<file path="src/rtl/xnor_neuron_acc.sv">
// ---------------------------------------------------------------------------
// xnor_neuron_acc
//   Binary-neuron accumulator for the Binary-MLP datapath.
//   Each accepted beat computes an XNOR-popcount of in_x against in_w and
//   turns it into a signed partial sum ps = 2*popcount - WORD_W.
//   The partial sum is added into a 15-bit two's-complement accumulator using
//   the adder_15b rule (Cin=0, overflow when the operand signs agree but the
//   result sign differs).
//   After NUM_BEATS beats the pre-activation sum, the binary activation and a
//   sticky overflow flag are presented on a valid/ready output.
//
// Parameters
//   WORD_W     bits of x/w per beat (power of 2, 2..256)
//   NUM_BEATS  beats per neuron (>=1)
//
// Ports
//   clk        rising-edge clock
//   rst_n      asynchronous active-low reset
//   in_valid   beat valid
//   in_ready   beat accept (depends on state only)
//   in_x       binary activations, 1=+1 / 0=-1
//   in_w       binary weights, same encoding
//   bias       signed bias, sampled on the first beat of a neuron only
//   out_valid  result valid
//   out_ready  result accept
//   out_sum    signed accumulated sum
//   out_act    binary activation, 1 when out_sum >= 0
//   out_ovf    sticky overflow over all adds of the neuron
//
// Configuration macro
//   ACC_SATURATE_EN  defined: an overflowing add clamps to +16383 / -16384
//                    undefined: the accumulator wraps modulo 2^15
// ---------------------------------------------------------------------------
module xnor_neuron_acc #(
  parameter int WORD_W    = 32,
  parameter int NUM_BEATS = 4
) (
  input  logic              clk,
  input  logic              rst_n,
  input  logic              in_valid,
  output logic              in_ready,
  input  logic [WORD_W-1:0] in_x,
  input  logic [WORD_W-1:0] in_w,
  input  logic [14:0]       bias,
  output logic              out_valid,
  input  logic              out_ready,
  output logic [14:0]       out_sum,
  output logic              out_act,
  output logic              out_ovf
);

  localparam int                CNT_W    = $clog2(NUM_BEATS + 1);
  localparam logic [CNT_W-1:0]  LAST_CNT = CNT_W'(NUM_BEATS - 1);
  localparam logic [14:0]       SAT_POS  = 15'h3FFF;
  localparam logic [14:0]       SAT_NEG  = 15'h4000;

  typedef enum logic [1:0] {
    S_IDLE,
    S_ACC,
    S_DONE
  } state_t;

  state_t           r_state;
  logic [14:0]      r_acc;
  logic [CNT_W-1:0] r_beat_cnt;
  logic             r_ovf_acc;
  logic             r_out_valid;
  logic [14:0]      r_out_sum;
  logic             r_out_act;
  logic             r_out_ovf;

  logic [WORD_W-1:0] w_match;
  logic [14:0]       w_pop;
  logic [14:0]       w_ps;
  logic [14:0]       w_add_a;
  logic [14:0]       w_add_sum;
  logic              w_add_ovf;
  logic [14:0]       w_add_res;
  logic              w_ovf_next;
  logic              w_last;
  logic              w_beat_acc;

  // Positions where activation and weight agree contribute +1, others -1.
  assign w_match = ~(in_x ^ in_w);

  // Partial sum in 15-bit two's complement; |ps| <= 256 so it always fits,
  // which makes the modular subtraction equal to the sign-extended value.
  always_comb begin
    w_pop = '0;
    for (int unsigned i = 0; i < WORD_W; i++) begin
      w_pop = w_pop + 15'(w_match[i]);
    end
    w_ps = (w_pop << 1) - 15'(WORD_W);
  end

  // The first beat of a neuron adds into the bias instead of the accumulator.
  assign w_add_a   = (r_state == S_IDLE) ? bias : r_acc;
  assign w_add_sum = w_add_a + w_ps;
  assign w_add_ovf = (w_add_a[14] == w_ps[14]) && (w_add_sum[14] != w_add_a[14]);

`ifdef ACC_SATURATE_EN
  // Clamp toward the common sign of the operands.
  always_comb begin
    w_add_res = w_add_sum;
    if (w_add_ovf) begin
      w_add_res = w_add_a[14] ? SAT_NEG : SAT_POS;
    end
  end
`else
  assign w_add_res = w_add_sum;
`endif

  assign w_ovf_next = ((r_state == S_IDLE) ? 1'b0 : r_ovf_acc) | w_add_ovf;

  // beat_cnt is 0 in IDLE, so this single compare also covers NUM_BEATS==1.
  assign w_last     = (r_beat_cnt == LAST_CNT);
  assign w_beat_acc = in_valid && (r_state != S_DONE);

  assign in_ready  = (r_state != S_DONE);
  assign out_valid = r_out_valid;
  assign out_sum   = r_out_sum;
  assign out_act   = r_out_act;
  assign out_ovf   = r_out_ovf;

  always_ff @(posedge clk or negedge rst_n) begin
    if (!rst_n) begin
      r_state     <= S_IDLE;
      r_acc       <= '0;
      r_beat_cnt  <= '0;
      r_ovf_acc   <= 1'b0;
      r_out_valid <= 1'b0;
      r_out_sum   <= '0;
      r_out_act   <= 1'b0;
      r_out_ovf   <= 1'b0;
    end else begin
      case (r_state)
        S_IDLE, S_ACC: begin
          if (w_beat_acc) begin
            r_acc      <= w_add_res;
            r_ovf_acc  <= w_ovf_next;
            r_beat_cnt <= r_beat_cnt + 1'b1;
            if (w_last) begin
              r_state     <= S_DONE;
              r_out_valid <= 1'b1;
              r_out_sum   <= w_add_res;
              r_out_act   <= ~w_add_res[14];
              r_out_ovf   <= w_ovf_next;
            end else begin
              r_state <= S_ACC;
            end
          end
        end
        S_DONE: begin
          if (out_ready) begin
            r_out_valid <= 1'b0;
            r_acc       <= '0;
            r_beat_cnt  <= '0;
            r_ovf_acc   <= 1'b0;
            r_state     <= S_IDLE;
          end
        end
        default: begin
          r_state <= S_IDLE;
        end
      endcase
    end
  end

endmodule

</file>
<file path="config.mk">
export PLATFORM = asap7
export DESIGN_NAME = xnor_neuron_acc
export DESIGN_NICKNAME = d
export VERILOG_FILES = /design/src/rtl/xnor_neuron_acc.sv
export SDC_FILE = /design/constraint.sdc
export NUM_CORES = 1
export LEC_CHECK = 0
export ABC_AREA = 1
export BUFFER_PORTS_ARGS = -buffer_cell BUFx2_ASAP7_75t_R
export CAP_MARGIN = 10
export CELL_PAD_IN_SITES_DETAIL_PLACEMENT = 0
export CELL_PAD_IN_SITES_GLOBAL_PLACEMENT = 1
export CORE_MARGIN = 3
export CORE_UTILIZATION = 47
export CORNER = BC
export DETAILED_ROUTE_END_ITERATION = 12
export PLACE_DENSITY = 0.88
export SYNTH_ARGS = -nofsm -noshare
export SYNTH_HDL_FRONTEND = slang
export SYNTH_SLANG_ARGS = --single-unit
</file>
<file path="constraint.sdc">
# times in ps, capacitances in fF
create_clock -name clk -period 1243 [get_ports clk]
set_input_delay 124.3 -clock clk [delete_from_list [all_inputs] [get_ports clk]]
set_output_delay 124.3 -clock clk [all_outputs]
set_load 2 [all_outputs]
</file>
<file path="asap7_excerpts/config.mk">
# From asap7/config.mk (excerpt)
# A value set with ?= is a default, which the design's own settings replace.
export DONT_USE_CELLS          = *x1p*_ASAP7* *xp*_ASAP7*
export DONT_USE_CELLS          += SDF* ICG*
export IO_PLACER_H             ?= M4
export IO_PLACER_V             ?= M5
export PLACE_DENSITY ?= 0.60
export MIN_ROUTING_LAYER       ?= M2
export MIN_CLK_ROUTING_LAYER   ?= M4
export MAX_ROUTING_LAYER       ?= M7
</file>
<file path="asap7_excerpts/tech.lef">
# From asap7/lef/asap7_tech_1x_201209.lef (excerpt)
LAYER M2
  TYPE ROUTING ;
  DIRECTION HORIZONTAL ;
  WIDTH 0.018 ;
  PITCH 0.045 0.036 ;
END M2
LAYER M3
  TYPE ROUTING ;
  DIRECTION VERTICAL ;
  PITCH 0.036 ;
  WIDTH 0.018 ;
END M3
LAYER M4
  TYPE ROUTING ;
  DIRECTION HORIZONTAL ;
  PITCH 0.048 ;
  WIDTH 0.024 ;
END M4
LAYER M5
  TYPE ROUTING ;
  DIRECTION VERTICAL ;
  PITCH 0.048 ;
  WIDTH 0.024 ;
END M5
LAYER M6
  TYPE ROUTING ;
  DIRECTION HORIZONTAL ;
  PITCH 0.064 ;
  WIDTH 0.032 ;
END M6
LAYER M7
  TYPE ROUTING ;
  DIRECTION VERTICAL ;
  PITCH 0.064 ;
  WIDTH 0.032 ;
  TYPE ROUTING ;
  DIRECTION VERTICAL ;
END M7
# From asap7/lef/asap7sc7p5t_28_R_1x_220121a.lef (excerpt)
SITE asap7sc7p5t
  CLASS CORE ;
  SIZE 0.054 BY 0.270 ;
END asap7sc7p5t
</file>
<file path="asap7_excerpts/setRC.tcl">
# From asap7/setRC.tcl (excerpt)
# kohm/um and fF/um, for estimates until the routed wires are extracted.
set_layer_rc -layer M2 -resistance 4.62311E-02 -capacitance 1.84542E-01
set_layer_rc -layer M3 -resistance 3.63251E-02 -capacitance 1.53955E-01
set_layer_rc -layer M4 -resistance 2.03083E-02 -capacitance 1.89434E-01
set_layer_rc -layer M5 -resistance 1.93005E-02 -capacitance 1.71593E-01
set_layer_rc -layer M6 -resistance 1.18619E-02 -capacitance 1.76146E-01
set_layer_rc -layer M7 -resistance 1.25311E-02 -capacitance 1.47030E-01
set_wire_rc -signal -resistance 3.23151E-02 -capacitance 1.73323E-01
set_wire_rc -clock -resistance 5.13971E-02 -capacitance 1.44549E-01
</file>
<file path="asap7_excerpts/cells.lib">
/* Parts of the Liberty data used for synthesis and timing (excerpt, values as in the source). It
   holds, for a selection of cell families, the type with the most instances after synthesis (run
   1). Some cells of the worst setup path after synthesis (run 1) are included. Some of that path's
   arcs have their delay table, in full. Where several tables fit an arc's edges, the slowest sets
   its delay; tables that set no delay on this path are left out. Further tables are examples, with
   their first few index points only. Units and nominal conditions, the same in each file, are given
   once. Other cells, attributes and tables are omitted. */
/* asap7/lib/NLDM/asap7sc7p5t_AO_RVT_FF_nldm_211120.lib.gz */
library (asap7sc7p5t_AO_RVT_FF_nldm_211120) {
  delay_model : table_lookup;
  capacitive_load_unit (1,ff);
  leakage_power_unit : "1pW";
  time_unit : "1ps";
  voltage_unit : "1V";
  input_threshold_pct_fall : 50;
  input_threshold_pct_rise : 50;
  nom_temperature : 0;
  nom_voltage : 0.77;
  output_threshold_pct_fall : 50;
  output_threshold_pct_rise : 50;
  slew_lower_threshold_pct_fall : 10;
  slew_lower_threshold_pct_rise : 10;
  slew_upper_threshold_pct_fall : 90;
  slew_upper_threshold_pct_rise : 90;
  operating_conditions (PVT_0P77V_0C) {
    process : 1;
    temperature : 0;
    voltage : 0.77;
  }
  lu_table_template (delay_template_7x7_x1) {
    variable_1 : input_net_transition;
    variable_2 : total_output_net_capacitance;
  }
  cell (AO21x1_ASAP7_75t_R) {
    area : 0.08748;
    leakage_power () {
      value : 82.0151;
    }
    pin (Y) {
      direction : output;
      function : "(A1 * A2) + (B)";
      timing () {
        related_pin : "A1";
        timing_sense : positive_unate;
        timing_type : combinational;
        cell_rise (delay_template_7x7_x1) {
          index_1 ("5, 10, 20, 40, 80, 160, 320");
          index_2 ("0.72, 1.44, 2.88, 5.76, 11.52, 23.04, 46.08");
          values ( \
            "12.3055, 14.5756, 18.6417, 26.3407, 41.4758, 71.6442, 131.91", \
            "13.1817, 15.4555, 19.5162, 27.1924, 42.3259, 72.4991, 132.773", \
            "14.6324, 16.9478, 21.0517, 28.7675, 43.9163, 74.0792, 134.357", \
            "16.6418, 18.9863, 23.1403, 30.9362, 46.1613, 76.3499, 136.627", \
            "19.4189, 21.8306, 26.0481, 33.8641, 49.1102, 79.3977, 139.703", \
            "22.4473, 25.0522, 29.416, 37.2563, 52.5083, 82.8766, 143.398", \
            "24.9463, 27.905, 32.6417, 40.7703, 56.2426, 86.6612, 147.136" \
          );
        }
      }
    }
    pin (A1) {
      direction : input;
      capacitance : 0.620008;
    }
    pin (A2) {
      direction : input;
      capacitance : 0.634173;
    }
    pin (B) {
      direction : input;
      capacitance : 0.634463;
    }
  }
}
/* asap7/lib/NLDM/asap7sc7p5t_INVBUF_RVT_FF_nldm_220122.lib.gz */
library (asap7sc7p5t_INVBUF_RVT_FF_nldm_211120) {
  cell (INVx1_ASAP7_75t_R) {
    area : 0.04374;
    leakage_power () {
      value : 32.6162;
    }
    pin (Y) {
      direction : output;
      function : "!A";
    }
    pin (A) {
      direction : input;
      capacitance : 0.683716;
    }
  }
}
/* asap7/lib/NLDM/asap7sc7p5t_OA_RVT_FF_nldm_211120.lib.gz */
library (asap7sc7p5t_OA_RVT_FF_nldm_211120) {
  cell (OAI21x1_ASAP7_75t_R) {
    area : 0.11664;
    leakage_power () {
      value : 91.5746;
    }
    pin (Y) {
      direction : output;
      function : "(!A1 * !A2) + (!B)";
    }
    pin (A1) {
      direction : input;
      capacitance : 1.23921;
    }
    pin (A2) {
      direction : input;
      capacitance : 1.07892;
    }
    pin (B) {
      direction : input;
      capacitance : 1.37889;
    }
  }
}
/* asap7/lib/NLDM/asap7sc7p5t_SIMPLE_RVT_FF_nldm_211120.lib.gz */
library (asap7sc7p5t_SIMPLE_RVT_FF_nldm_250407) {
  lu_table_template (delay_template_7x7) {
    variable_1 : input_net_transition;
    variable_2 : total_output_net_capacitance;
  }
  cell (FAx1_ASAP7_75t_R) {
    area : 0.20412;
    pin (CON) {
      direction : output;
      function : "(!A * !B) + (!A * !CI) + (!B * !CI)";
    }
    pin (SN) {
      direction : output;
      function : "(A * B * !CI) + (A * !B * CI) + (!A * B * CI) + (!A * !B * !CI)";
      timing () {
        related_pin : "CON";
        timing_sense : negative_unate;
        timing_type : combinational_fall;
        when : "(A * B * !CI)";
        cell_fall (delay_template_7x7) {
          index_1 ("5, 10, 20, 40, 80, 160, 320");
          index_2 ("0.72, 1.44, 2.88, 5.76, 11.52, 23.04, 46.08");
          values ( \
            "7.15194, 9.48993, 14.0492, 23.0792, 41.0455, 76.9459, 148.735", \
            "8.70379, 11.0591, 15.6481, 24.691, 42.6825, 78.641, 150.401", \
            "10.9948, 13.9784, 18.8342, 27.9217, 45.9407, 81.909, 153.672", \
            "13.8285, 17.8343, 24.2401, 34.3816, 52.4539, 88.3954, 160.232", \
            "17.2182, 22.5335, 31.1232, 44.5893, 65.3944, 101.455, 173.248", \
            "21.0474, 28.0809, 39.5553, 57.6479, 85.2604, 127.301, 199.539", \
            "24.6668, 33.987, 49.1395, 73.3389, 110.231, 166.331, 251.124" \
          );
        }
      }
    }
    pin (A) {
      direction : input;
      capacitance : 2.04328;
    }
    pin (B) {
      direction : input;
      capacitance : 2.24198;
    }
    pin (CI) {
      direction : input;
      capacitance : 1.65129;
    }
  }
  cell (NOR2x1_ASAP7_75t_R) {
    area : 0.08748;
    cell_leakage_power : 45.8729;
    leakage_power () {
      value : 45.8729;
    }
    pin (Y) {
      direction : output;
      function : "(!A * !B)";
    }
    pin (A) {
      direction : input;
      capacitance : 1.08944;
    }
    pin (B) {
      direction : input;
      capacitance : 1.10419;
    }
  }
}
/* asap7/lib/NLDM/asap7sc7p5t_SEQ_RVT_FF_nldm_220123.lib */
library (asap7sc7p5t_SEQ_RVT_FF_nldm_220123) {
  power_lut_template (passive_power_template_7x1) {
    variable_1 : input_transition_time;
  }
  cell (DFFASRHQNx1_ASAP7_75t_R) {
    area : 0.37908;
    leakage_power () {
      value : 190.671;
    }
    pin (QN) {
      direction : output;
      function : "IQN";
    }
    pin (CLK) {
      direction : input;
      capacitance : 0.503152;
      internal_power () {
        when : "(!D * !RESETN * !SETN * !QN)";
        rise_power (passive_power_template_7x1) {
          index_1 ("5, 10, 20");
          values ( \
            "0.3345, 0.32966, 0.324972" \
          );
        }
      }
    }
    pin (D) {
      direction : input;
      capacitance : 0.623429;
    }
    pin (RESETN) {
      direction : input;
      capacitance : 0.802909;
    }
    pin (SETN) {
      direction : input;
      capacitance : 1.16446;
    }
    ff (IQN,IQNN) {
      clear : "!SETN";
      clocked_on : "CLK";
      next_state : "!D";
      preset : "!RESETN";
    }
  }
}
</file>
### After elaboration in Yosys (flattened, before gate mapping)

Cells that the tools add are included.
W data, S select, Z words.

* add/sub/neg operators: 34
* equal/unequal tests: 9
* multiplexer cells: 18
* bitwise gates (word level): 4
* reductions and logical operators: 9

Operator list (number)
* $add A14 B1 Y14: 18
* $mux W15: 3
* $not A32 Y32: 1
* $xor A32 B32 Y32: 1
* $pmux W15 S2: 1
* $add A15 B15 Y15: 1
* $sub A15 B6 Y15 const B: 1
* $add A13 B1 Y14: 1
* $add A12 B1 Y13: 1
* $add A11 B1 Y12: 1
* $add A10 B1 Y11: 1
* $add A9 B1 Y10: 1
* $add A8 B1 Y9: 1
* $add A7 B1 Y8: 1
* $ne A2 B2 Y1 const B: 4
* $add A6 B1 Y7: 1
* $add A5 B1 Y6: 1
* $mux W2: 3
* $mux W3: 2
* $pmux W3 S2: 1
* $reduce_and A3 Y1: 2
* $add A4 B1 Y5: 1
* $mux W1: 5
* $add A3 B1 Y4: 1
* other kinds (18): 20

* register bits: 39
* input port bits: 83
* output and inout port bits: 19
* logic and storage cells: 82

### Longest topological paths before layout

Gate-level depths: netlist (run 1).

* depth in word-level cells: 40
* depth in mapped cells: 27
* depth with buffers taken out: 27

### Worst setup path before layout (run 1)

Ideal clock, no wire load.

* path kind: input to register
* start: in in_w[7]
* end: reg r_out_sum[7] (netlist: out_sum[7])
* library setup time: 14.7 ps
* arrival: 727.2 ps
* required time: 1228.3 ps
* slack: 501.1 ps
* cell stages on the path: 22
* buffers on the path: 0
* cell sequence: XNOR2x2 FAx1 INVx1 FAx1 FAx1 FAx1 INVx1 FAx1 INVx1 FAx1 INVx1 FAx1 FAx1 FAx1 INVx1 FAx1 INVx1 NAND2x1 AO21x1 XNOR2x2 NAND2x1 OA21x2

* longest elaborated chain between the ends: 29

Ends and longest elaborated chain
* start, declared: line 43 `input logic [WORD_W-1:0] in_w,`
* $xor A32 B32 Y32: line 84 `assign w_match = ~(in_x ^ in_w);`
* $not A32 Y32: line 84
* $add A7 B1 Y8: line 91 `w_pop = w_pop + 15'(w_match[i]);`
* $add A8 B1 Y9: line 91
* $add A9 B1 Y10: line 91
* $add A10 B1 Y11: line 91
* $add A11 B1 Y12: line 91
* $add A12 B1 Y13: line 91
* $add A13 B1 Y14: line 91
* $add A14 B1 Y14 (18 in series): line 91
* $sub A15 B6 Y15: line 93 `w_ps = (w_pop << 1) - 15'(WORD_W);`
* $add A15 B15 Y15: line 98 `assign w_add_sum = w_add_a + w_ps;`
* end signal, assigned: line 145 `r_out_sum <= w_add_res;`
* end, declared: line 68 `logic [14:0] r_out_sum;`

No other way between the ends.
A chain may end at the register's enable or synchronous reset.

### Worst setup path in the final report (run 1)

Same ends and word-level chain as after synthesis.

### Use of the excerpt's cells after synthesis (run 1)

Instances and area
* INVx1: number 87, area of all instances 3.805 um^2
* DFFASRHQNx1: number 39, area of all instances 14.784 um^2
* NOR2x1: number 36, area of all instances 3.149 um^2
* OAI21x1: number 32, area of all instances 3.732 um^2
* AO21x1: number 32, area of all instances 2.799 um^2
* FAx1: number 28, area of all instances 5.715 um^2
* types not in the excerpt (28): number 175, area of all instances 22.205 um^2
* total: number 429, area of all instances 56.191 um^2

### Worst setup path after synthesis (run 1), arc by arc

Ideal clock, no wire load.

* path kind: input to register
* input arrival: 124.3 ps

Arc by arc
* XNOR2x2: timing arc B to Y, edges rise to fall, slew at the input 0.0 ps, load capacitance 2.24 fF, arc delay 24.8 ps
* FAx1: timing arc B to CON, edges fall to rise, slew at the input 10.6 ps, load capacitance 5.08 fF, arc delay 39.2 ps
* FAx1: timing arc CON to SN, edges rise to fall, slew at the input 72.5 ps, load capacitance 0.68 fF, arc delay 16.3 ps
* INVx1: timing arc A to Y, edges fall to rise, slew at the input 23.9 ps, load capacitance 1.65 fF, arc delay 13.0 ps
* FAx1: timing arc CI to CON, edges rise to fall, slew at the input 15.9 ps, load capacitance 4.02 fF, arc delay 27.9 ps
* FAx1: timing arc B to SN, edges fall to rise, slew at the input 46.4 ps, load capacitance 2.24 fF, arc delay 54.1 ps
* FAx1: timing arc B to CON, edges rise to fall, slew at the input 54.5 ps, load capacitance 2.96 fF, arc delay 34.9 ps
* FAx1: timing arc CON to SN, edges fall to rise, slew at the input 44.8 ps, load capacitance 0.68 fF, arc delay 17.0 ps
* INVx1: timing arc A to Y, edges rise to fall, slew at the input 28.3 ps, load capacitance 2.24 fF, arc delay 14.0 ps
* FAx1: timing arc B to CON, edges fall to rise, slew at the input 17.4 ps, load capacitance 2.04 fF, arc delay 25.5 ps
* FAx1: timing arc CON to SN, edges rise to fall, slew at the input 39.1 ps, load capacitance 0.68 fF, arc delay 13.5 ps
* INVx1: timing arc A to Y, edges fall to rise, slew at the input 20.3 ps, load capacitance 1.65 fF, arc delay 12.3 ps
* [2 not listed]
* INVx1: timing arc A to Y, edges rise to fall, slew at the input 25.7 ps, load capacitance 2.24 fF, arc delay 13.5 ps
* FAx1: timing arc B to CON, edges fall to rise, slew at the input 16.8 ps, load capacitance 3.12 fF, arc delay 31.0 ps
* FAx1: timing arc A to SN, edges rise to fall, slew at the input 51.2 ps, load capacitance 2.04 fF, arc delay 53.8 ps
* FAx1: timing arc A to CON, edges fall to rise, slew at the input 41.8 ps, load capacitance 0.68 fF, arc delay 21.7 ps
* INVx1: timing arc A to Y, edges rise to fall, slew at the input 29.4 ps, load capacitance 2.80 fF, arc delay 16.1 ps
* FAx1: timing arc CI to CON, edges fall to rise, slew at the input 20.2 ps, load capacitance 3.23 fF, arc delay 31.4 ps
* INVx1: timing arc A to Y, edges rise to fall, slew at the input 52.2 ps, load capacitance 3.17 fF, arc delay 21.3 ps
* NAND2x1: timing arc A to Y, edges fall to rise, slew at the input 26.7 ps, load capacitance 0.62 fF, arc delay 13.3 ps
* AO21x1: timing arc A1 to Y, edges rise to rise, slew at the input 13.7 ps, load capacitance 1.01 fF, arc delay 14.6 ps
* XNOR2x2: timing arc B to Y, edges rise to fall, slew at the input 9.5 ps, load capacitance 2.28 fF, arc delay 27.2 ps
* NAND2x1: timing arc B to Y, edges fall to rise, slew at the input 10.8 ps, load capacitance 0.64 fF, arc delay 7.7 ps
* OA21x2: timing arc B to Y, edges rise to rise, slew at the input 14.2 ps, load capacitance 0.62 fF, arc delay 16.4 ps

* arrival: 727.2 ps
* required time: 1228.3 ps
* slack: 501.1 ps

==> flow_metrics.env, run 1 <==
export IMPL_outcome="finished clean"
export IMPL_hold_start="r_acc[8]"
export IMPL_grt_pass1_vias=3898
export IMPL_grt_usage_pct=5.06
export IMPL_grt_max_degree=40
export IMPL_clock_fmax_mhz=1350
export IMPL_hold_viol=0
export IMPL_drt_iter0_drc=107
export IMPL_io_pin_count=102
export IMPL_dp_hpwl_um=1090
export IMPL_fin_crit_ps=739
export IMPL_synthDistinctLibCells=34
export IMPL_wl_per_cell_um=1.85
export IMPL_postCtsSetupBuffers=0
export IMPL_r2r_end="out_sum[7]"
export IMPL_final_setup_tns_ps=0
export IMPL_fp_dieW_um=16.9
export IMPL_required_ps=1271
export IMPL_rows=39
export IMPL_synth_area_um2=56.2
export IMPL_final_common_cell="BUFx2"
export IMPL_layout_setup_ws_ps=504
export IMPL_post_place_ws_ps=453
export IMPL_drc=0
export IMPL_synthToLayoutAreaGrowth_pct=19.4
export IMPL_critical_path_class="in -> reg"
export IMPL_nets=676
export IMPL_die_h_um=16.9
export IMPL_wirelength_um=1190
export IMPL_h_tree_depth=2
export IMPL_yosysSeqAreaShare_pct=26.3
export IMPL_yosysTopAreaCellShare_pct=26.3
export IMPL_timing_max_cap_violations=0
export IMPL_crit_path_end_kind="register"
export IMPL_port_buffers=101
export IMPL_worst_r2r_cell_count=15
export IMPL_grt_pass1_wl_um=1880
export IMPL_finalSetupViolations=0
export IMPL_yosys_top_cells_area="DFFASRHQNx1 (26%), FAx1 (10%), XNOR2x2 (7.1%), XOR2x2 (6.9%), INVx1 (6.8%)"
export IMPL_finalCoreUtilization_pct=58.4
export IMPL_numClockSinks=39
export IMPL_syn_inst=429
export IMPL_layout_common_cells="BUFx2 (102), INVx1 (87), DFFASRHQNx1 (39), TIEHIx1 (39), NOR2x1 (36)"
export IMPL_layout_drive_gt1_share_pct=34.6
export IMPL_rsz0062_at_grt="no"
export IMPL_rr_startpoint="r_state[1]"
export IMPL_cts_tree="built"
export IMPL_syn_area_per_cell_um2=0.131
export IMPL_clock_tree_root_cell="BUFx4"
export IMPL_critPathLaunchType="input pin"
export IMPL_overflow=0
export IMPL_antenna_left=0
export IMPL_fin_crit_sh_pct=59.5
export IMPL_dieArea_um2=287
export IMPL_slew_headroom_pct=34.6
export IMPL_postPlaceCellArea_um2=66.4
export IMPL_cts_hold_buf=0
export IMPL_worst_slew_pin_slew_ps=209
export IMPL_hp_class="reg -> reg"
export IMPL_clock_skew_final_ps=2.43
export IMPL_antenna_cells=0
export IMPL_dr_pass1_iters=4
export IMPL_ctsResizeCount=0
export IMPL_core_area_um2=115
export IMPL_r2r_slack_ps=830
export IMPL_clk_latency_ps=42
export IMPL_initial_core_util_pct=48.9
export IMPL_cp_data_arrival_time_ps=768
export IMPL_gp_congestion=0.544
export IMPL_final_area_um2=67.1
export IMPL_ys_seq_elements=39
export IMPL_fillCellCount=629
export IMPL_clk_path_buf_depth=2
export IMPL_clk_pin_slew_ps=17
export IMPL_synth_top_area_cell="DFFASRHQNx1"
export IMPL_cts_made_buffers=5
export IMPL_report_final_slew_viol_count=0
export IMPL_yosys_warnings=1
export IMPL_worstPathMaxFanout=3
export IMPL_routed_via_count=3831
export IMPL_vias_per_cell=5.95
export IMPL_whs_endpoint="r_acc[8]"
export IMPL_holdPathStages=1
[layout make-up]
cell class | count | area, um^2 | share of cell area (%)
clock inverter | 2 | 0.146 | 0.217
sequential | 39 | 14.8 | 22.0
tap | 78 | 2.27 | 3.39
multi-input combinational | 285 | 35.9 | 53.5
tie | 39 | 1.71 | 2.54
timing repair buffer | 101 | 7.36 | 11.0
clock buffer | 6 | 0.583 | 0.869
inverter | 94 | 4.33 | 6.45
[metrics by stage]
step                      instances  hold slack [ps]
after CTS                       644             40.2
final                           644             40.1
after global placement          636             39.3
after detailed placement        636             39.5
after floorplan                 467             37.9
after global routing            644             41.6
[per-layer routing]
metal	global-route usage [%]	part of all wire, %	routed length (um)
M7	0	0	0
M6	0	0	0
M5	4.21	14	162
M4	3.52	16	197
M3	8.26	39	464
M2	9.45	31	368
[worst max-delay path by stage]
| stage | start | end | slack, ps | cells past startpoint |
|---|---|---|---|---|
| after floorplan | in_w[7] | out_sum[7] | 501 | 22 |
| after global placement | in_x[7] | out_sum[7] | 468 | 25 |
| after detailed placement | in_x[7] | out_sum[7] | 453 | 23 |
| after CTS | in_x[7] | out_sum[7] | 497 | 25 |
| after global routing | in_x[7] | out_sum[7] | 473 | 23 |
| final | in_w[7] | out_sum[7] | 504 | 25 |
[flip-flops by register name, summed over array words and instances, names as in the netlist]
| name | count |
|---|---|
| out_act | 1 |
| out_ovf | 1 |
| out_sum | 15 |
| out_valid | 1 |
| r_acc | 15 |
| r_beat_cnt | 3 |
| r_ovf_acc | 1 |
| r_state | 2 |
[cell families after synthesis]
family          synth area share [%]
compound gates                  19.0
xor+xnor                        15.5
fa+ha+maj                       10.4
buf+inv                         9.68
flops                           26.3
other cells                   0.0778
simple gates                    19.0
[critical path: stages]
cell     delay, ps
BUFx2           11
XNOR2x2         26
FAx1            58
INVx1           13
FAx1            29
FAx1            60
FAx1            59
INVx1           15
FAx1            37
INVx1           12
FAx1            47
INVx1           14
FAx1            43
INVx1           13
FAx1            17
INVx1           12
FAx1            16
INVx1           16
FAx1            33
INVx1           23
NAND2x1         14
AO21x1          15
XNOR2x2         28
NAND2x1          8
OA21x2          19
[synthesized netlist by cell type (all sizes together)]
| cell type | count |
|---|---|
| DFFASRHQN | 39 |
| AOI21 | 19 |
| AND3 | 6 |
| AO32 | 7 |
| NOR2 | 43 |
| NAND3 | 10 |
| OR4 | 1 |
| BUF | 10 |
| XOR2 | 28 |
| OA21 | 3 |
| AND2 | 7 |
| OR2 | 6 |
| TIEHI | 1 |
| XNOR2 | 26 |
| OAI21 | 32 |
| AO21 | 33 |
| INV | 94 |
| MAJ | 1 |
| OA211 | 1 |
| NOR3 | 3 |
| NAND2 | 27 |
| OAI22 | 4 |
| FA | 28 |
Power of run 1 is not shown: default switching activity piles up to over one toggle a cycle in this logic, so the estimate is an artifact.
==> run 2, diff against run 1 <==
- ABC_AREA: 1 -> 0
- CORE_UTILIZATION: 47 -> 44
- PLACE_DENSITY: 0.88 -> 0.82
- clock period: 1243 -> 740 ps (I/O delays scaled with it)
==> run 2 against run 1 <==
Effect of this change: worst setup slack lost 470 ps; count of clock-buffer cells in the layout stayed put; register-to-register slack worse by 510 ps; critical endpoint is now r_acc[11]; critical path type unchanged; routed wire length increased by 6.7%.
==> flow_metrics.env, run 2 <==
export IMPL_outcome="finished clean"
export IMPL_final_common_cell="BUFx2"
export IMPL_clk_path_buf_depth=2
export IMPL_dp_hpwl_um=1120
export IMPL_overflow=0
export IMPL_crit_path_start="in_w[1]"
export IMPL_grt_usage_pct=5.26
export IMPL_grt_pass1_wl_um=2010
export IMPL_grt_max_degree=40
export IMPL_use_m2_pct=9.43
export IMPL_cp_slowest_stage_delay_ps=54
export IMPL_worst_slew_pin_slew_ps=190
export IMPL_clock_fmax_mhz=1420
export IMPL_antenna_cells=0
export IMPL_clk_pin_slew_ps=19
export IMPL_synth_area_um2=54.7
export IMPL_die_h_um=17.2
export IMPL_port_buffers=101
export IMPL_gp_congestion=0.558
export IMPL_rr_startpoint="r_state[1]"
export IMPL_post_place_ws_ps=-12.1
export IMPL_synth_main_ff_cell="DFFASRHQNx1"
export IMPL_synthDistinctLibCells=39
export IMPL_final_setup_tns_ps=0
export IMPL_syn_area_per_cell_um2=0.137
export IMPL_core_area_um2=120
export IMPL_yosys_top_cells_area="DFFASRHQNx1 (27%), XNOR2x2 (11%), FAx1 (10%), INVx1 (5.5%), AO21x1 (4.3%)"
export IMPL_layout_common_cells="BUFx2 (101), INVx1 (69), DFFASRHQNx1 (39), TIEHIx1 (39), XNOR2x2 (36)"
export IMPL_worstPathMaxFanout=5
export IMPL_cts_tree="built"
export IMPL_r2r_end="r_acc[10]"
export IMPL_antenna_left=0
export IMPL_synthToLayoutAreaGrowth_pct=19.8
export IMPL_cp_data_arrival_time_ps=734
export IMPL_clk_latency_ps=43
export IMPL_dr_pass1_iters=3
export IMPL_grtUsagem4_pct=4.62
export IMPL_endpoint="r_acc[11]"
export IMPL_yosys_warnings=1
export IMPL_drc=0
export IMPL_hp_class="in -> reg"
export IMPL_rsz0062_at_grt="no"
export IMPL_placed_cells=604
export IMPL_ctsResizeCount=0
export IMPL_hold_viol=0
export IMPL_crit_buf_inv=9
export IMPL_gr_max_usage_layer="M3"
export IMPL_nets=642
export IMPL_io_pin_count=102
export IMPL_clock_tree_root_cell="BUFx4"
export IMPL_wl_per_cell_um=2.08
export IMPL_slew_headroom_pct=40.8
export IMPL_layout_drive_gt1_share_pct=39.3
export IMPL_cts_hold_buf=0
export IMPL_synth_common_cells="INVx1 (69), DFFASRHQNx1 (39), XNOR2x2 (36)"
export IMPL_yosysSeqAreaShare_pct=27.0
export IMPL_required_ps=770
export IMPL_syn_inst=398
export IMPL_finalSetupViolations=0
export IMPL_fin_crit_sh_pct=95.2
export IMPL_dieArea_um2=294
export IMPL_clock_skew_final_ps=2.63
export IMPL_worst_r2r_cell_count=15
export IMPL_postCtsSetupBuffers=0
export IMPL_crit_path_end_kind="register"
export IMPL_slowest_stage="FAx1"
export IMPL_report_final_slew_viol_count=0
export IMPL_wirelength_um=1270
export IMPL_cp_depth=26
export IMPL_numClockSinks=39
export IMPL_routed_via_count=3823
export IMPL_fin_crit_ps=704
export IMPL_timing_max_cap_violations=0
export IMPL_h_tree_depth=2
export IMPL_hold_start="out_ready"
export IMPL_critPathLaunchType="input pin"
export IMPL_synth_top_area_cell="DFFASRHQNx1"
export IMPL_cts_made_buffers=5
export IMPL_synth_most_common_cell="INVx1"
export IMPL_vias_per_cell=6.25
export IMPL_grt_pass1_vias=3892
export IMPL_cp_common_cell="FAx1"
export IMPL_critPathTopFamily="adder cells"
export IMPL_m3_usage_pct=9.66
export IMPL_drt_iter0_drc=49
export IMPL_layout_setup_ws_ps=35.7
export IMPL_finalCoreUtilization_pct=54.6
export IMPL_r2r_slack_ps=316
export IMPL_fp_dieW_um=17.2
export IMPL_fillCellCount=661
export IMPL_initial_core_util_pct=45.5
export IMPL_rows=40
export IMPL_critical_path_class="in -> reg"
export IMPL_yosysTopAreaCellShare_pct=27.0
export IMPL_instances_no_fill=612
export IMPL_ys_seq_elements=39
export IMPL_ys_async_sr_fraction_pct=100
-- run 2: cell count changes in the layout (fill, tap and decap cells not counted), moves of 8 or more --
cell     change
OAI21x1     -24
INVx1       -18
NOR2x1      -16
OA21x2      +13
XNOR2x2     +11
OAI22x1     +10
XOR2x2      -10
AOI21x1      -8
NAND3x1      -8
-- run 2: how the worst min path moves through the flow --
stage          cells past startpoint          to
6_report                           2  r_state[1]
5_1_grt                            2  r_state[1]
4_1_cts                            2  r_state[1]
3_5_place_dp                       1    r_acc[5]
3_3_place_gp                       1    r_acc[5]
2_1_floorplan                      1    r_acc[9]
-- run 2: logic make-up (layout without fill, tap and decap cells) --
| group | after synthesis | count (layout) | share of synthesized area (%) |
|---|---|---|---|
| AND/OR/NAND/NOR | 89 | 89 | 15.2 |
| buffers and inverters | 84 | 180 | 8.37 |
| flip-flops | 39 | 39 | 27.0 |
| adder cells (fa/ha/maj) | 28 | 28 | 10.4 |
| XOR/XNOR | 56 | 56 | 16.6 |
| AO/OA/AOI/OAI | 101 | 101 | 22.3 |
| other | 1 | 39 | 0.0800 |
-- run 2: per-stage QoR --
stage	instance area [um^2]	hold WS [ps]
6_report	65.5	37.0
5_1_grt	65.5	35.5
4_1_cts	65.5	36.9
3_5_place_dp	64.7	38.3
3_3_place_gp	64.7	38.0
2_1_floorplan	56.4	37.0
-- run 2: area by class of cell --
cell class	count	area [um^2]	share of cell area, %
multi-input combinational	274	35.3	53.9
sequential	39	14.8	22.6
timing repair buffer	103	7.54	11.5
inverter	69	3.02	4.61
tap	80	2.33	3.56
tie	39	1.71	2.60
clock buffer	6	0.685	1.05
clock inverter	2	0.175	0.267
-- run 2: routing by layer --
| layer | wire, um | vias up |
|---|---|---|
| M7 | 0 | - |
| M1 | - | 1458 |
| M2 | 401 | 2087 |
| M5 | 78 | 0 |
| M6 | 0 | 0 |
| M4 | 243 | 44 |
| M3 | 550 | 234 |
Power of run 2 is left out for the same reason.
==> run 3, diff against run 2 <==
- CTS_BUF_LIST: unset -> BUFx16f_ASAP7_75t_R
- RECOVER_POWER: unset -> 25
==> run 3 against run 2 <==
Effect of this change: via count increased by 0.84%; count of clock-buffer cells in the layout decreased by 1; critical path type unchanged; largest cell class unchanged; critical path depth unchanged; sequential share of layout area down 0.36 points.
==> flow_metrics.env, run 3 (synthesized netlist as in run 2, its figures left out) <==
export IMPL_slew_headroom_pct=41.0
export IMPL_layout_setup_ws_ps=31.6
export IMPL_clock_tree_root_cell="BUFx16f"
export IMPL_drc=0
export IMPL_dieArea_um2=294
export IMPL_wl_per_cell_um=2.09
export IMPL_cts_made_buffers=5
export IMPL_timing_max_cap_violations=0
export IMPL_initial_core_util_pct=45.5
export IMPL_required_ps=757
export IMPL_rsz0062_at_grt="no"
export IMPL_core_area_um2=120
export IMPL_grt_pass1_vias=3909
export IMPL_dr_pass1_iters=2
export IMPL_post_place_ws_ps=-12.1
export IMPL_report_final_slew_viol_count=0
export IMPL_clk_path_buf_depth=2
export IMPL_clk_latency_ps=33
export IMPL_gp_congestion=0.558
export IMPL_die_h_um=17.2
export IMPL_dp_hpwl_um=1120
export IMPL_instances_no_fill=613
export IMPL_outcome="finished clean"
export IMPL_multi_input_area_um2=35.3
export IMPL_final_setup_tns_ps=0
export IMPL_worstPathMaxFanout=5
export IMPL_layout_common_cells="BUFx2 (101), INVx1 (69), DFFASRHQNx1 (39), TIEHIx1 (39), XNOR2x2 (36)"
export IMPL_layout_drive_gt1_share_pct=39.4
export IMPL_wirelength_um=1280
export IMPL_nets=643
export IMPL_finalSetupViolations=0
export IMPL_grt_usage_pct=5.27
export IMPL_fin_crit_ps=708
export IMPL_antenna_cells=0
export IMPL_worst_slew_pin_slew_ps=189
export IMPL_drt_iter0_drc=59
export IMPL_clock_skew_final_ps=3.17
export IMPL_fp_dieW_um=17.2
export IMPL_port_buffers=101
export IMPL_numClockSinks=39
export IMPL_critPathLaunchType="input pin"
export IMPL_antenna_left=0
export IMPL_vias_per_cell=6.29
export IMPL_hp_class="reg -> reg"
export IMPL_synthToLayoutAreaGrowth_pct=21.7
export IMPL_clock_fmax_mhz=1410
export IMPL_grt_max_degree=40
export IMPL_postPlaceCellArea_um2=64.7
export IMPL_routed_via_count=3855
export IMPL_final_area_um2=66.6
export IMPL_fin_crit_sh_pct=95.7
export IMPL_grt_pass1_wl_um=2010
export IMPL_h_tree_depth=2
export IMPL_fillCellCount=655
export IMPL_rows=40
export IMPL_clk_pin_slew_ps=9
export IMPL_cp_data_arrival_time_ps=725
export IMPL_critical_path_class="in -> reg"
export IMPL_final_common_cell="BUFx2"
export IMPL_hold_viol=0
export IMPL_cts_tree="built"
export IMPL_overflow=0
export IMPL_io_pin_count=102
export IMPL_crit_path_end_kind="register"
export IMPL_placed_cells=604
export IMPL_register_area_um2=14.8
==> run 3: stage by stage <==
step,util (%),hold WS [ps]
after floorplan,-,37.0
after detailed placement,53.8,38.3
final,55.4,38.3
after global routing,55.4,40.0
after global placement,53.8,38.0
after CTS,55.4,38.5
==> run 3: final timing paths <==
| path | end | slack (ps) | cells past startpoint | startpoint |
|---|---|---|---|---|
| min in group asynchronous | out_sum[2] | 65 | 1 | rst_n |
| min reg2reg | r_acc[5] | 38 | 1 | r_acc[5] |
| max | r_acc[11] | 32 | 26 | in_w[1] |
| max in group asynchronous | r_acc[8] | 651 | 1 | rst_n |
| min | r_acc[5] | 38 | 1 | r_acc[5] |
| max reg2reg | r_acc[10] | 318 | 15 | r_state[1] |
==> run 3: timing repair <==
action                                 4_1_cts  5_1_grt
setup endpoints to repair                    0       12
resized for setup                            0        0
setup buffers                                0        1
hold buffers                                 0        0
endpoints found under the hold margin        0        0
==> run 3: metal layers <==
layer	wire [um]	up-vias	global-route usage [%]
M7	0	-	0
M6	0	0	0
M5	78	0	2.30
M4	245	44	4.66
M3	565	237	9.77
M2	394	2115	9.37
M1	-	1459	-
==> run 3: layout make-up <==
class	instances	area share, %
Multi-Input combinational cell	274	53.0
Clock inverter	3	0.350
Inverter	69	4.53
Tap cell	80	3.50
Timing Repair Buffer	104	11.4
Sequential cell	39	22.2
Tie cell	39	2.56
Clock buffer	5	2.41
==> run 3: critical path, stage by stage <==
cell and delay (ps):
BUFx2 11, XNOR2x2 27, FAx1 49, INVx1 14, FAx1 44, INVx1 14, FAx1 18, INVx1 14
FAx1 52, INVx1 17, FAx1 38, INVx1 13, FAx1 45, INVx1 15, FAx1 24, FAx1 52
FAx1 32, INVx1 20, FAx1 24, BUFx3 22, NAND2x1 7, AO21x1 16, OA211x2 30, OAI22x1 14
XNOR2x1 20, AO32x1 19
Power of run 3 is left out for the same reason.
